`config.mk`:
```
export PLATFORM = asap7
export DESIGN_NAME = mixer_sequencer
export DESIGN_NICKNAME = d
export VERILOG_FILES = /design/src/rtl/mixer_pkg.sv /design/src/rtl/sync_edge_detect.sv /design/src/rtl/mixer_sequencer.sv
export SDC_FILE = /design/constraint.sdc
export NUM_CORES = 1
export LEC_CHECK = 0
export ABC_AREA = 1
export BUFFER_PORTS_ARGS = -buffer_cell BUFx3_ASAP7_75t_R
export CORE_ASPECT_RATIO = 0.7
export CORE_MARGIN = 1.5
export CORE_UTILIZATION = 30
export CORNER = WC
export DETAILED_ROUTE_END_ITERATION = 6
export SYNTH_ARGS = -nofsm -noshare
export SYNTH_HDL_FRONTEND = slang
export SYNTH_HIERARCHICAL = 1
export SYNTH_MINIMUM_KEEP_SIZE = 0
export SYNTH_SLANG_ARGS = --single-unit
export TNS_END_PERCENT = 100
```
`constraint.sdc`:
```
# times in ps, capacitances in fF
create_clock -name pixelClockX6 -period 470 [get_ports pixelClockX6]
set_input_delay 94 -clock pixelClockX6 [delete_from_list [all_inputs] [get_ports pixelClockX6]]
set_output_delay 94 -clock pixelClockX6 [all_outputs]
set_load 0.5 [all_outputs]
```
`src/rtl/mixer_pkg.sv`:
```
// mixer_pkg: shared encodings for the mixer sequencer
package mixer_pkg;
    localparam logic [1:0] MIX_BG      = 2'd0;
    localparam logic [1:0] MIX_FG      = 2'd1;
    localparam logic [1:0] MIX_KEY     = 2'd2;
    localparam logic [1:0] MIX_BLACK   = 2'd3;
    localparam logic [1:0] ADDR_MODE   = 2'd0;
    localparam logic [1:0] ADDR_KEY    = 2'd1;
    localparam logic [1:0] ADDR_MUTE   = 2'd2;
    localparam logic [1:0] ADDR_COMMIT = 2'd3;
    typedef enum logic [1:0] {IDLE, PENDING, MUTE} state_e;
endpackage

```
`src/rtl/sync_edge_detect.sv`:
```
// sync_edge_detect: registers a synchronous strobe and flags its rising edge
module sync_edge_detect (
    input  logic clk_i,
    input  logic rst_ni,
    input  logic sig_i,
    output logic rise_o
);
    logic sig_q;
    always_ff @(posedge clk_i) begin
        if (!rst_ni) sig_q <= 1'b0;
        else         sig_q <= sig_i;
    end
    assign rise_o = sig_i && !sig_q;
endmodule

```
`src/rtl/mixer_sequencer.sv`:
```
// mixer_sequencer: stages host config and applies it to the live mixer controls at field boundaries
module mixer_sequencer
    import mixer_pkg::*;
#(
    parameter logic [1:0]  DEFAULT_MODE = MIX_KEY,
    parameter logic [17:0] DEFAULT_KEY  = 18'h00000
) (
    input  logic        pixelClockX6,
    input  logic        nReset,
    input  logic        vsync,
    input  logic        cfg_valid,
    output logic        cfg_ready,
    input  logic [1:0]  cfg_addr,
    input  logic [17:0] cfg_data,
    output logic [1:0]  mix_mode,
    output logic [17:0] key_colour,
    output logic        mute,
    output logic        busy
);
    state_e      state_q, state_d;
    logic [1:0]  stg_mode_q, stg_mode_d, mode_q, mode_d;
    logic [17:0] stg_key_q, stg_key_d, key_q, key_d;
    logic [3:0]  stg_mute_q, stg_mute_d, cnt_q, cnt_d;
    logic        mute_q, mute_d, alive_q, vsync_rise, wr;

    sync_edge_detect u_vs (
        .clk_i  (pixelClockX6),
        .rst_ni (nReset),
        .sig_i  (vsync),
        .rise_o (vsync_rise)
    );

    // alive_q keeps cfg_ready low while reset is held, without a path from nReset
    assign cfg_ready  = alive_q && (state_q == IDLE);
    assign busy       = state_q != IDLE;
    assign wr         = cfg_valid && cfg_ready;
    assign mix_mode   = mode_q;
    assign key_colour = key_q;
    assign mute       = mute_q;

    always_comb begin
        state_d    = state_q;
        stg_mode_d = (wr && cfg_addr == ADDR_MODE) ? cfg_data[1:0] : stg_mode_q;
        stg_key_d  = (wr && cfg_addr == ADDR_KEY)  ? cfg_data      : stg_key_q;
        stg_mute_d = (wr && cfg_addr == ADDR_MUTE) ? cfg_data[3:0] : stg_mute_q;
        mode_d     = mode_q;
        key_d      = key_q;
        mute_d     = mute_q;
        cnt_d      = cnt_q;
        case (state_q)
            IDLE: state_d = (wr && cfg_addr == ADDR_COMMIT) ? PENDING : IDLE;
            PENDING: if (vsync_rise) begin
                mode_d  = stg_mode_q;
                key_d   = stg_key_q;
                mute_d  = stg_mute_q != 4'd0;
                cnt_d   = stg_mute_q;
                state_d = (stg_mute_q != 4'd0) ? MUTE : IDLE;
            end
            MUTE: if (vsync_rise) begin
                mute_d  = cnt_q != 4'd1;
                cnt_d   = cnt_q - 4'd1;
                state_d = (cnt_q == 4'd1) ? IDLE : MUTE;
            end
            default: state_d = IDLE;
        endcase
    end

    always_ff @(posedge pixelClockX6) begin
        if (!nReset) begin
            state_q    <= IDLE;
            alive_q    <= 1'b0;
            stg_mode_q <= DEFAULT_MODE;
            stg_key_q  <= DEFAULT_KEY;
            stg_mute_q <= 4'd0;
            mode_q     <= DEFAULT_MODE;
            key_q      <= DEFAULT_KEY;
            mute_q     <= 1'b0;
            cnt_q      <= 4'd0;
        end else begin
            state_q    <= state_d;
            alive_q    <= 1'b1;
            stg_mode_q <= stg_mode_d;
            stg_key_q  <= stg_key_d;
            stg_mute_q <= stg_mute_d;
            mode_q     <= mode_d;
            key_q      <= key_d;
            mute_q     <= mute_d;
            cnt_q      <= cnt_d;
        end
    end
endmodule

```
`asap7_excerpts/config.mk`:
```
# From asap7/config.mk (excerpt)
# The design's config.mk overrides what is set with ?=.
export DONT_USE_CELLS          = *x1p*_ASAP7* *xp*_ASAP7*
export DONT_USE_CELLS          += SDF* ICG*
export IO_PLACER_H             ?= M4
export IO_PLACER_V             ?= M5
export MIN_ROUTING_LAYER       ?= M2
export MIN_CLK_ROUTING_LAYER   ?= M4
export MAX_ROUTING_LAYER       ?= M7
```
`asap7_excerpts/tech.lef`:
```
# From asap7/lef/asap7_tech_1x_201209.lef (excerpt)
LAYER M1
  TYPE ROUTING ;
  DIRECTION VERTICAL ;
  PITCH 0.036 ;
  WIDTH 0.018 ;
END M1
LAYER M2
  TYPE ROUTING ;
  DIRECTION HORIZONTAL ;
  WIDTH 0.018 ;
  PITCH 0.045 0.036 ;
END M2
LAYER M3
  TYPE ROUTING ;
  DIRECTION VERTICAL ;
  PITCH 0.036 ;
  WIDTH 0.018 ;
END M3
LAYER M4
  TYPE ROUTING ;
  DIRECTION HORIZONTAL ;
  PITCH 0.048 ;
  WIDTH 0.024 ;
END M4
LAYER M5
  TYPE ROUTING ;
  DIRECTION VERTICAL ;
  PITCH 0.048 ;
  WIDTH 0.024 ;
END M5
LAYER M6
  TYPE ROUTING ;
  DIRECTION HORIZONTAL ;
  PITCH 0.064 ;
  WIDTH 0.032 ;
END M6
LAYER M7
  TYPE ROUTING ;
  DIRECTION VERTICAL ;
  PITCH 0.064 ;
  WIDTH 0.032 ;
  TYPE ROUTING ;
  DIRECTION VERTICAL ;
END M7
# From asap7/lef/asap7sc7p5t_28_R_1x_220121a.lef (excerpt)
SITE asap7sc7p5t
  CLASS CORE ;
  SIZE 0.054 BY 0.270 ;
END asap7sc7p5t
```
`asap7_excerpts/setRC.tcl`:
```
# From asap7/setRC.tcl (excerpt)
# Resistance in kohm and capacitance in fF, per um of wire. Final timing uses extracted values instead.
set_layer_rc -layer M2 -resistance 4.62311E-02 -capacitance 1.84542E-01
set_layer_rc -layer M3 -resistance 3.63251E-02 -capacitance 1.53955E-01
set_layer_rc -layer M4 -resistance 2.03083E-02 -capacitance 1.89434E-01
set_layer_rc -layer M5 -resistance 1.93005E-02 -capacitance 1.71593E-01
set_layer_rc -layer M6 -resistance 1.18619E-02 -capacitance 1.76146E-01
set_layer_rc -layer M7 -resistance 1.25311E-02 -capacitance 1.47030E-01
set_wire_rc -signal -resistance 3.23151E-02 -capacitance 1.73323E-01
set_wire_rc -clock -resistance 5.13971E-02 -capacitance 1.44549E-01
```
`asap7_excerpts/cells.lib`:
```
/* An excerpt, not the whole library; the values are those that the flow read. It holds, for a
   selection of cell families, the type with the most instances after synthesis of the first run. It
   also covers part of the worst setup path after synthesis of the first run. Delay tables are given
   for some arcs of that path. Where several tables fit an arc's edges, the slowest sets its delay;
   tables that set no delay on this path are left out. All files have the units and conditions of
   the first. Everything else is left out. */
/* asap7/lib/NLDM/asap7sc7p5t_AO_RVT_SS_nldm_211120.lib.gz */
library (asap7sc7p5t_AO_RVT_SS_nldm_211120) {
  delay_model : table_lookup;
  capacitive_load_unit (1,ff);
  leakage_power_unit : "1pW";
  time_unit : "1ps";
  voltage_unit : "1V";
  nom_temperature : 100;
  nom_voltage : 0.63;
  operating_conditions (PVT_0P63V_100C) {
    process : 1;
    temperature : 100;
    voltage : 0.63;
  }
  lu_table_template (delay_template_7x7_x1) {
    variable_1 : input_net_transition;
    variable_2 : total_output_net_capacitance;
  }
  cell (AOI21x1_ASAP7_75t_R) {
    area : 0.11664;
    leakage_power () {
      value : 1808.77;
    }
    pin (Y) {
      direction : output;
      function : "(!A1 * !B) + (!A2 * !B)";
      max_capacitance : 23.04;
      timing () {
        related_pin : "B";
        timing_sense : negative_unate;
        timing_type : combinational;
        when : "(A1 * !A2)";
        cell_rise (delay_template_7x7_x1) {
          index_1 ("5, 10, 20, 40, 80, 160, 320");
          index_2 ("0.36, 0.72, 1.44, 2.88, 5.76, 11.52, 23.04");
          values ( \
            "12.7283, 15.146, 19.8562, 29.1023, 47.4111, 83.8864, 156.739", \
            "14.0341, 16.4854, 21.2389, 30.6509, 48.9096, 85.3163, 158.189", \
            "17.0664, 19.4792, 24.1901, 33.5064, 51.896, 88.2735, 161.183", \
            "21.4104, 24.5949, 30.3571, 39.7861, 58.305, 94.8436, 167.674", \
            "26.7855, 31.1011, 38.696, 51.1951, 71.2068, 107.711, 180.429", \
            "33.5176, 39.1619, 48.9716, 65.8487, 92.5095, 132.828, 206.324", \
            "41.4762, 48.7961, 61.6573, 83.9761, 119.51, 174.22, 258.916" \
          );
        }
      }
    }
    pin (A1) {
      direction : input;
      capacitance : 1.02945;
    }
    pin (A2) {
      direction : input;
      capacitance : 0.885352;
    }
    pin (B) {
      direction : input;
      capacitance : 1.06635;
    }
  }
}
/* asap7/lib/NLDM/asap7sc7p5t_INVBUF_RVT_SS_nldm_220122.lib.gz */
library (asap7sc7p5t_INVBUF_RVT_SS_nldm_211120) {
  cell (BUFx2_ASAP7_75t_R) {
    area : 0.0729;
    leakage_power () {
      value : 1885.9;
    }
    pin (Y) {
      direction : output;
      function : "A";
      max_capacitance : 92.16;
    }
    pin (A) {
      direction : input;
      capacitance : 0.5065;
    }
  }
  cell (INVx1_ASAP7_75t_R) {
    area : 0.04374;
    leakage_power () {
      value : 707.158;
    }
    pin (Y) {
      direction : output;
      function : "!A";
      max_capacitance : 46.08;
    }
    pin (A) {
      direction : input;
      capacitance : 0.578766;
    }
  }
}
/* asap7/lib/NLDM/asap7sc7p5t_SEQ_RVT_SS_nldm_220123.lib */
library (asap7sc7p5t_SEQ_RVT_SS_nldm_220123) {
  cell (DFFHQNx1_ASAP7_75t_R) {
    area : 0.2916;
    leakage_power () {
      value : 3148.24;
    }
    pin (QN) {
      direction : output;
      function : "IQN";
      max_capacitance : 46.08;
    }
    pin (CLK) {
      direction : input;
      capacitance : 0.446638;
    }
    pin (D) {
      direction : input;
      capacitance : 0.524726;
    }
    ff (IQN,IQNN) {
      clocked_on : "CLK";
      next_state : "!D";
    }
  }
}
/* asap7/lib/NLDM/asap7sc7p5t_SIMPLE_RVT_SS_nldm_211120.lib.gz */
library (asap7sc7p5t_SIMPLE_RVT_SS_nldm_211120) {
  lu_table_template (delay_template_7x7_x1) {
    variable_1 : input_net_transition;
    variable_2 : total_output_net_capacitance;
  }
  cell (NAND3x1_ASAP7_75t_R) {
    area : 0.16038;
    leakage_power () {
      value : 1108.92;
    }
    pin (Y) {
      direction : output;
      function : "(!A) + (!B) + (!C)";
      max_capacitance : 46.08;
    }
    pin (A) {
      direction : input;
      capacitance : 1.2053;
    }
    pin (B) {
      direction : input;
      capacitance : 1.17111;
    }
    pin (C) {
      direction : input;
      capacitance : 1.11928;
    }
  }
  cell (NOR2x1_ASAP7_75t_R) {
    area : 0.08748;
    pin (Y) {
      direction : output;
      function : "(!A * !B)";
      max_capacitance : 46.08;
      timing () {
        related_pin : "A";
        timing_sense : negative_unate;
        timing_type : combinational;
        cell_fall (delay_template_7x7_x1) {
          index_1 ("5, 10, 20, 40, 80, 160, 320");
          index_2 ("0.72, 1.44, 2.88, 5.76, 11.52, 23.04, 46.08");
          values ( \
            "12.0386, 15.6286, 22.8026, 36.8278, 64.767, 120.513, 231.886", \
            "13.7228, 17.4208, 24.5666, 38.6405, 66.4963, 122.243, 233.643", \
            "17.4058, 21.118, 28.2535, 42.3532, 70.3399, 125.952, 237.205", \
            "23.6587, 28.3449, 35.9602, 49.8647, 77.89, 133.478, 244.721", \
            "32.5823, 38.8807, 49.1963, 65.5221, 93.3472, 148.663, 259.699", \
            "45.3184, 54.0087, 68.5181, 90.6727, 124.382, 180.645, 290.304", \
            "63.9678, 75.7201, 95.4401, 126.185, 173.026, 242.659, 353.637" \
          );
        }
      }
    }
    pin (A) {
      direction : input;
      capacitance : 0.940205;
    }
    pin (B) {
      direction : input;
      capacitance : 0.955654;
    }
  }
}
```
## Word-level counts from Yosys, hierarchy flattened

Index checks and enable logic that the tools add are counted.

- Output and inout port bits: 23
- Logic and storage cells: 49
- Input bits: 24
- Register bits after elaboration: 53

- Multiplexer cells: 13
- Reductions and logical operators: 16
- Equal/unequal tests: 9
- Add/sub/neg operators: 1

Operators with widths:

| operator | count |
|---|---|
| $mux W2 | 4 |
| $mux W4 | 2 |
| $pmux W4 S2 | 1 |
| $logic_and A1 B1 Y1 | 7 |
| $eq A2 B2 Y1 const B | 3 |
| $pmux W2 S3 | 1 |
| $eq A2 B1 Y1 const B | 2 |
| $eq A4 B1 Y1 const B | 1 |
| $logic_not A2 Y1 | 2 |
| $mux W1 | 4 |
| $ne A2 B1 Y1 const B | 2 |
| $ne A4 B1 Y1 const B | 1 |
| $reduce_and A2 Y1 | 2 |
| $reduce_bool A2 Y1 | 2 |
| $reduce_bool A4 Y1 | 1 |
| $sub A4 B1 Y4 const B | 1 |
| $reduce_and A3 Y1 | 1 |
| $pmux W1 S2 | 1 |
| $logic_not A1 Y1 | 1 |

## Depth between registers and ports, before layout

Gate-level depths: netlist of the first run.

- Word-level depth: 6
- Depth in mapped cells: 8

## By module

The synthesis of the first run kept the hierarchy.

By module, submodules not included:

| module | cells each | area an instance (um2) | instances |
|---|---|---|---|
| mixer_sequencer | 264 | 36.800 | 1 |
| sync_edge_detect | 3 | 0.583 | 1 |

## Worst setup path after synthesis of the first run

No wires, ideal clock.

- Path kind: input to register
- Start: in vsync
- End: reg key_q[10] (netlist: key_colour[10])
- Slack: 111.6 ps
- Arrival: 328.5 ps
- Cell stages on the path: 7
- Buffers on the path: 2
- Cells stage by stage: AND2x4 > INVx1 > NOR2x1 > BUFx3 > BUFx6f > AO21x1 > AOI21x1

- Longest elaborated chain between the ends: 2

RTL lines:

| element | line | RTL |
|---|---|---|
| start: declaration | mixer_sequencer.sv:10 | `input logic vsync,` |
| $logic_and A1 B1 Y1 | sync_edge_detect.sv:13 | `assign rise_o = sig_i && !sig_q;` |
| $reduce_and A2 Y1 (no source line) | -- |  |
| end signal: assignment | mixer_sequencer.sv:86 | `key_q <= key_d;` |
| end: declaration | mixer_sequencer.sv:22 | `logic [17:0] stg_key_q, stg_key_d, key_q, key_d;` |

Every way passes these cells.
A chain may end at the register's enable or synchronous reset.

## Final worst setup path of the first run

- Start: reg state_q[0]
- End: out cfg_ready

- Longest elaborated chain between the ends: 2

RTL lines:

| element | line | RTL |
|---|---|---|
| start: declaration | mixer_sequencer.sv:20 | `state_e state_q, state_d;` |
| start signal: assignment | mixer_sequencer.sv:80 | `state_q <= state_d;` |
| $logic_not A2 Y1 | mixer_sequencer.sv:34 | `assign cfg_ready = alive_q && (state_q == IDLE);` |
| $logic_and A1 B1 Y1 | mixer_sequencer.sv:34 |  |
| end: declaration | mixer_sequencer.sv:12 | `output logic cfg_ready,` |

Every way passes these cells.

## Use of the excerpt's cells after synthesis of the first run

Instances and area:

| library cell | count | area of all instances (um2) |
|---|---|---|
| DFFHQNx1 | 53 | 15.455 |
| AOI21x1 | 50 | 5.832 |
| INVx1 | 33 | 1.443 |
| NAND3x1 | 27 | 4.330 |
| BUFx2 | 10 | 0.729 |
| NOR2x1 | 7 | 0.612 |
| other types (19) | 87 | 8.981 |
| total | 267 | 37.383 |

## Worst setup path after synthesis of the first run, arc by arc

No wires, ideal clock.

- Path kind: input to register
- Arrival at the input port: 94.0 ps

Arcs:

| library cell | timing arc | edge in and out | input transition (ps) | fanout | output load (fF) | cell delay (ps) |
|---|---|---|---|---|---|---|
| AND2x4 | B->Y | fall->fall | 0.0 | 2 | 1.09 | 23.0 |
| INVx1 | A->Y | fall->rise | 11.0 | 5 | 5.61 | 43.5 |
| NOR2x1 | A->Y | rise->fall | 82.9 | 2 | 1.17 | 37.0 |
| BUFx3 | A->Y | fall->fall | 36.1 | 10 | 5.68 | 44.6 |
| BUFx6f | A->Y | fall->fall | 26.5 | 10 | 5.07 | 33.6 |
| AO21x1 | A1->Y | fall->fall | 16.1 | 1 | 1.06 | 35.0 |
| AOI21x1 | B->Y | fall->rise | 18.8 | 1 | 0.52 | 17.8 |

- Arrival: 328.5 ps
- Required time: 440.1 ps
- Slack: 111.6 ps

==> results.md, run 1 <==
- The via count of the first global-routing pass is 2217.
- In this run the tightest slew margin relative to its limit is 36.3%.
- The die covers between 200 and 250 um^2.
- The number of levels in the clock H-tree is 2.
- The cell depth of the worst hold path is 1.
- The class of the most critical setup path is flip-flop to output pin.
- At the pin with the least slew margin, the transition time is 204 ps.
- TritonCTS built the clock tree.
- By area the synthesized netlist is led by DFFHQNx1 (41%), AOI21x1 (16%), NAND3x1 (12%), AO21x1 (11%), INVx1 (3.9%).
- Across the VDD grid, the largest voltage drop is around 1.0 mV.
- The area added between synthesis and finish is 15.6%.
- The antenna cell count is 0.
- The wire length on M3 is 255 um.
- The flow ran to the end, and the final reports show no timing, DRC or antenna violations.
- After layout, the design draws a total of 191 uW.
- The post-route cell area is about 43 um^2.
- The number of different library cells used by synthesis comes to 25.
- The die height is 12.3 um.
- In this run the post-CTS setup repair buffer count came out at 0.
- The synthesis warning total is 33.
- The quantity of hold-fixing buffers added after cts is 0.
- The setup TNS is 0 ps.
- Synthesis produced a netlist with a net count of a little under 300.
- The setup skew after layout is 5.14 ps.
- After filler insertion, the fill cell instance count of the layout stands at roughly 580.
- The cell area power density is 4420 mW/mm^2.
- For the worst setup path, the data required time is 376 ps.
- The die is 16.3 um wide.
- The M4 wirelength from detailed routing is 47 um.
- The number of max-slew violations in the final report is 0.
- After detailed routing, the wire length on M2 is approximately 310 um.
- Across all layers, the routed design uses 2301 vias.
- The detailed placer's ending HPWL is 478 um.
- The most critical setup path has its endpoint at cfg_ready.
- The final-report hold violation count is 0.
- The startpoint of the worst setup timing path is state_q[0]$_SDFFE_PN0P_.
- The library cell used most frequently in the layout, excluding fill and tap cells, is DFFHQNx1.
- Entering global routing, the biggest net connects 50 pins.
- The CTS root buffer is BUFx4.
- The M3 usage in global routing is 6.72%.
- The post-route netlist has between 20% and 30% of its cells at a drive strength greater than 1.
- The largest driver fanout on the critical path is 6.
- Global routing used 1.66% of the available M4 tracks.
- For this run, the post-layout net count is approximately 330.
- The clock transition at the register clock pins on the worst setup and hold paths after CTS is 44 ps.
- The average wire length per cell after detail routing is 1.71 um.
- The count of maximum capacitance violations is 0.
- Global routing used 10.2% of the available M2 tracks.
- The total routing resource utilization after global routing is 4.09%.
- The number of cells on the worst reg-to-reg path is 6.
- The floorplan has 34 rows.
- The I/O pin total is 47.
- The number of buffers on the longest clock path is 2.
- The pre-antenna-repair detailed-routing pass consisted of 2 iterations.
- Derived from the worst setup path, the maximum achievable clock frequency is 2.48 GHz.
- In the routed design, unresolved DRC markers number 0.
- The synthesized netlist occupies a cell area of 37.4 um^2.
- Setup violations remaining at the end of the flow were counted as 0.
- The arrival time at the worst endpoint is 309 ps.
- In this run the critical register-to-register path is captured at mute$_SDFFE_PN0P_.
- Gates resized during post-CTS repair numbered 0.
- The minimum clock period after layout is 403 ps.
- The residual overflow from global routing is 0.
- The critical path startpoint category is a flip-flop.
- For this design the static power due to leakage is 542 nW.
- The worst setup path is captured at an output pin.
- In the synthesized netlist the async set-or-reset flop fraction comes to 0%.
- Summed over its instances, the top area cell type makes up 41.3% of the synthesized netlist area.
- The launching point of the worst reg2reg path is state_q[1]$_SDFFE_PN0P_.
- Setup repair after global routing left no endpoint under its margin.
- For this run, the leading register cell type out of synthesis is DFFHQNx1.
- In this run the worst hold path is classified as input pin to flip-flop.
- Once placement finished, the instance area stood at 42.3 um^2.
- The total length of routed wires is between 600 and 700 um.
- The worst hold slack across all endpoints is 14.6 ps.
- The number of buffers added on ports is between 40 and 50.
- The worst-case register-to-register setup slack is ~95 ps.
- The synthesized area per cell is 0.140 um^2.
- The ratio of final minimum period to clock period is 85.7%.
- Cells fill between 30% and 40% of the core in the end.
- The number of clock buffers added by TritonCTS is 5.
- After synthesis the netlist holds a flip-flop and latch count of 53.
- The later pin in the worst-skew pair is clocked with a latency of 84 ps.
- The remaining antenna violation count after routing is 0.
- The library cells used most frequently in the layout, excluding fill and tap cells, are DFFHQNx1 (53), AOI21x1 (50), BUFx3 (48).
- In this run the standard cell core region covers 122 um^2.
- In this run the most used layer during global routing was M2.
- Once the floorplan was initialized, standard cells occupied 30.7% of the core.
- After the first detailed-routing iteration, the DRC count stood at 18.
- The global-route wire length before repair is 1070 um.
- Summing the sequential cell areas from Yosys gives 41.3% of the chip area.
- Of all cell types, the one taking the most synthesized area is DFFHQNx1.
- The number of sinks on the clock net is 53.
- The post-detailed-route via-to-cell ratio is 6.09.
- Counting every instance in the synthesized netlist gives 267.
- The final weighted congestion of routability-driven global placement is approximately 0.53.
-- registers in the layout (all words and copies together), names as in the netlist --
register,flops
u_vs/sig_q,1
stg_key_q,18
stg_mode_q,2
cnt_q,4
stg_mute_q,4
alive_q,1
key_colour,18
mute,1
state_q,2
mix_mode,2
-- worst min-delay path by stage --
stage	startpoint	to	slack, ps
after floorplan	key_colour[0]$_SDFFE_PN0P_	key_colour[0]$_SDFFE_PN0P_	76
after global placement	key_colour[11]$_SDFFE_PN0P_	key_colour[11]$_SDFFE_PN0P_	78
after detailed placement	key_colour[11]$_SDFFE_PN0P_	key_colour[11]$_SDFFE_PN0P_	78
after CTS	nReset	alive_q$_DFF_P_	14
after global routing	nReset	alive_q$_DFF_P_	11
final	nReset	alive_q$_DFF_P_	15
-- cell usage after synthesis (2+ instances only) --
cell type / count
OAI21x1: 4
XOR2x2: 2
BUFx2: 10
OA21x2: 2
DFFHQNx1: 53
BUFx6f: 2
BUFx3: 4
INVx1: 33
OR2x2: 3
AOI21x1: 50
NAND2x1: 12
AND2x4: 2
AOI211x1: 2
NAND3x1: 27
AO21x1: 45
NOR2x1: 7
-- area by class of cell --
| type | count | area (um^2) | share of cell area, % |
|---|---|---|---|
| sequential | 53 | 15.5 | 35.8 |
| clock inverter | 1 | 0.117 | 0.270 |
| multi-input combinational | 163 | 18.7 | 43.4 |
| inverter | 33 | 1.49 | 3.44 |
| timing repair buffer | 53 | 4.64 | 10.7 |
| tap | 68 | 1.98 | 4.59 |
| clock buffer | 7 | 0.787 | 1.82 |
-- report_power, final --
part	switching, mW	internal (mW)	leakage (nW)
sequential	0.00150	0.107	137
clock	0.0338	0.0251	15.6
combinational	0.0131	0.00983	389
total	0.0484	0.142	542
-- metrics by stage --
stage,cells,setup slack [ps]
finish,378,67.2
floorplan,267,112
detailed placement,370,100
global route,378,51.7
global placement,370,104
CTS,378,63.4
-- worst max-delay path: stages (launching register included) --
cell	delay (ps)
DFFHQNx1	124
NAND2x2	47
NOR2x1	23
BUFx3	31
-- kinds of logic (layout without fill, tap and decap cells) --
family | after synthesis | in the layout | share of synthesized area, %
buffers and inverters | 51 | 94 | 8.54
AO/OA/AOI/OAI | 103 | 103 | 28.9
flip-flops | 53 | 53 | 41.3
AND/OR/NAND/NOR | 57 | 57 | 20.0
XOR/XNOR | 3 | 3 | 1.29
-- routing by layer --
metal / vias up / part of all wire (%)
M1: 967 / -
M4: 30 / 7.3
M5: 0 / 5.1
M7: - / 0
M2: 1217 / 48
M6: 0 / 0
M3: 87 / 39
(Power assumes the default switching activity.)
==> run 2: changes to the inputs <==
==> constraint.sdc (replaced) <==
# times in ps, capacitances in fF
create_clock -name pixelClockX6 -period 460 [get_ports pixelClockX6]
set_input_delay 92 -clock pixelClockX6 [delete_from_list [all_inputs] [get_ports pixelClockX6]]
set_output_delay 92 -clock pixelClockX6 [all_outputs]
set_load 0.5 [all_outputs]
==> run 2 against run 1 <==
Clock power is 20% higher; design area is 0.51% higher; non-clock buffer count stayed put; clock-buffer cell count is 1 lower; critical endpoint is now mix_mode[1]$_SDFFE_PN1P_.
==> results.md, run 2 (synthesized netlist as in run 1, its figures left out) <==
- The run finished with clean final reports.
- The number of buffers added on ports is 46 (unchanged).
- The number of cells on the worst reg-to-reg path is 6 (unchanged).
- The final-report hold violation count is 0 (unchanged).
- The number of gates resized after CTS was 0 (unchanged).
- The placeable core region is 122 um^2 (unchanged).
- The number of buffer and inverter instances along the worst setup path came to 2 (+1).
- The commonest non-fill, non-tap cell in the layout is DFFHQNx1.
- The launching point of the worst reg2reg path is state_q[0]$_SDFFE_PN0P_.
- The post-detailed-route via-to-cell ratio is 6.14 (+0.87%).
- The class of the most critical setup path is flip-flop to flip-flop.
- STA classifies the critical path endpoint as a flip-flop.
- The critical path startpoint category is a flip-flop.
- The pin count of the biggest net entering global routing is 50 (unchanged).
- The remaining antenna violation count after routing is 0 (unchanged).
- The floorplan row count was 34 (unchanged).
- The quantity of hold-fixing buffers added after cts was 0 (unchanged).
- The number of inserted filler cells in the final layout is 595 (+3.3%).
- The cell area power density was 4740 mW/mm^2 (+7.3%).
- The register area came to 15.5 um^2 (unchanged).
- The number of setup buffers added after CTS is 0 (unchanged).
- The horizontal die dimension is 16.3 um (unchanged).
- The final weighted congestion of routability-driven global placement is 0.509 (-4.1%).
- The cell family contributing the most delay on the critical path is buffers and inverters.
- The worst path in the final design needs a cycle of 407 ps, including I/O delays and setup.
- The number of levels in the clock H-tree is 2 (unchanged).
- The global-route wire length before repair came to 1090 um (+1.5%).
- The I/O pin total was 47 (unchanged).
- The starting utilization of the core area is 30.7% (unchanged).
- Based on the critical path, the design can be clocked at up to ~2.5 GHz.
- The via count of the first global-routing pass was 2242 (+1.1%).
- The cell depth of the worst hold path was 1 (unchanged).
- The critical path goes through INVx1 > NAND2x1 > NOR2x1 > INVx2 > OAI21x1 > AO21x1.
- Setup repair after global routing left no endpoint under its margin.
- From synthesis to final layout, the design area changed by 16.1%.
- The count of maximum capacitance violations is 0 (unchanged).
- The launch instance of the worst min-delay path is nReset.
- The arrival time at the worst endpoint is 476 ps (+167 ps).
- The residual overflow from global routing is 0 (unchanged).
- TritonCTS built the clock tree.
- The pin slew with the least headroom to its limit is 197 ps (-7.20 ps).
- The overall power consumption is 206 uW (+7.8%).
- In this run the clock root is driven by a BUFx4.
- The worst hold slack across all endpoints is 12.2 ps (-2.39 ps).
- The leakage power figure is 547 nW (+1.0%).
- The number of clock buffers inserted by TritonCTS is 5 (unchanged).
- The largest driver fanout on the critical path came to 21 (+15).
- The total routing resource utilization after global routing is 4.18% (+0.088 points).
- The average wire length per cell after detail routing came to 1.78 um (+4.0%).
- The cell with the largest stage delay on the worst path is DFFHQNx1.
- The data required time at the worst endpoint is 530 ps (+154 ps).
- The class of the tightest hold or removal check is input pin to flip-flop.
- The antenna cell count is 0 (unchanged).
- The number of max-slew violations in the final report was 0 (unchanged).
- The count of unresolved DRC violations after routing was 0 (unchanged).
- The peak ir drop on the vdd network is 1.63 mV (+56%).
- The worst path uses between 80% and 90% of the clock period.
- The count of endpoints failing setup in the final report is 0 (unchanged).
- The setup skew after layout was 5.43 ps (+0.296 ps).
- The number of sinks on the clock net is 53 (unchanged).
- The library cells used most frequently in the layout, excluding fill and tap cells, are DFFHQNx1 (53), AOI21x1 (50), BUFx3 (48).
- The number of stages on the worst setup path was 6 (+3).
- The number of buffers on the longest clock path is 2 (unchanged).
- The biggest cell delay along the critical path is 125 ps (about the same).
- The die height is 12.3 um (unchanged).
- The startpoint of the worst setup timing path is state_q[0]$_SDFFE_PN0P_.
- The net count of the finished layout was 333 (unchanged).
- The share of post-route cells with drive strength above 1 is 24.8% (unchanged).
- The remaining max-slew budget at the tightest pin came to 38.5% (+2.3 points).
- The detailed placer's ending HPWL is 495 um (+3.5%).
- The source-to-sink clock delay at the later pin of the worst-skew pair is 85 ps (about the same).
- The die outline area is 202 um^2 (unchanged).
- The number of design-rule violations left by the first detailed-router iteration is 47 (+29).
- The total length of routed wires came to 672 um (+4.0%).
- The clock transition at the register clock pins on the worst setup and hold paths after CTS is 45 ps (about the same).
- The vias after detailed routing is 2321 (+0.87%).
- The first-pass detailed-route iteration total came to 2 (unchanged).
- The area occupied by multi-input gates is 18.7 um^2 (unchanged).
- The final core utilization is 35.6% (+0.18 points).
- The setup TNS is 0 ps (unchanged).
## run 2: cell count changes in the layout (fill, tap and decap cells not counted)
cell    change
INVx3       +1
INVx5       +1
INVx6       -1
BUFx2       -1
BUFx24      +1
BUFx10      -1
## run 2: cell type report
cell class                 instances  share of cell area, %
clock buffer                       6                   2.18
sequential                        53                   35.6
timing repair buffer              53                   10.7
clock inverter                     2                  0.403
inverter                          33                   3.43
tap                               68                   4.57
multi-input combinational        163                   43.1
## run 2: metal layers
layer  vias up  track usage (%)  part of all wire [%]  wire (um)
M6           0                0                     0          0
M3          95             6.70                    40        266
M7           -                0                     0          0
M5           0             1.81                   5.2         35
M2        1227             10.4                    48        320
M4          32             1.76                   7.3         49
M1         967                -                     -          -
## run 2: per-stage QoR
step           instance area [um^2]  setup WS (ps)  std cells
5_1_grt                        43.4           37.0        378
3_5_place_dp                   42.3           55.1        370
4_1_cts                        43.4           52.0        378
2_1_floorplan                  37.4            104        267
3_3_place_gp                   42.3           60.1        370
6_report                       43.4           53.4        378
## run 2: worst paths after layout
kind | to | slack (ps)
worst max-delay path | mix_mode[1]$_SDFFE_PN1P_ | 53
worst min-delay path | alive_q$_DFF_P_ | 12
worst max register to register | mix_mode[1]$_SDFFE_PN1P_ | 53
worst min register to register | key_colour[8]$_SDFFE_PN0P_ | 78
## run 2: power by group
group / leakage, nW / switching, mW / internal [mW]
registers: 137 / 0.00156 / 0.109
logic: 389 / 0.0135 / 0.0100
clock network: 21.0 / 0.0363 / 0.0345
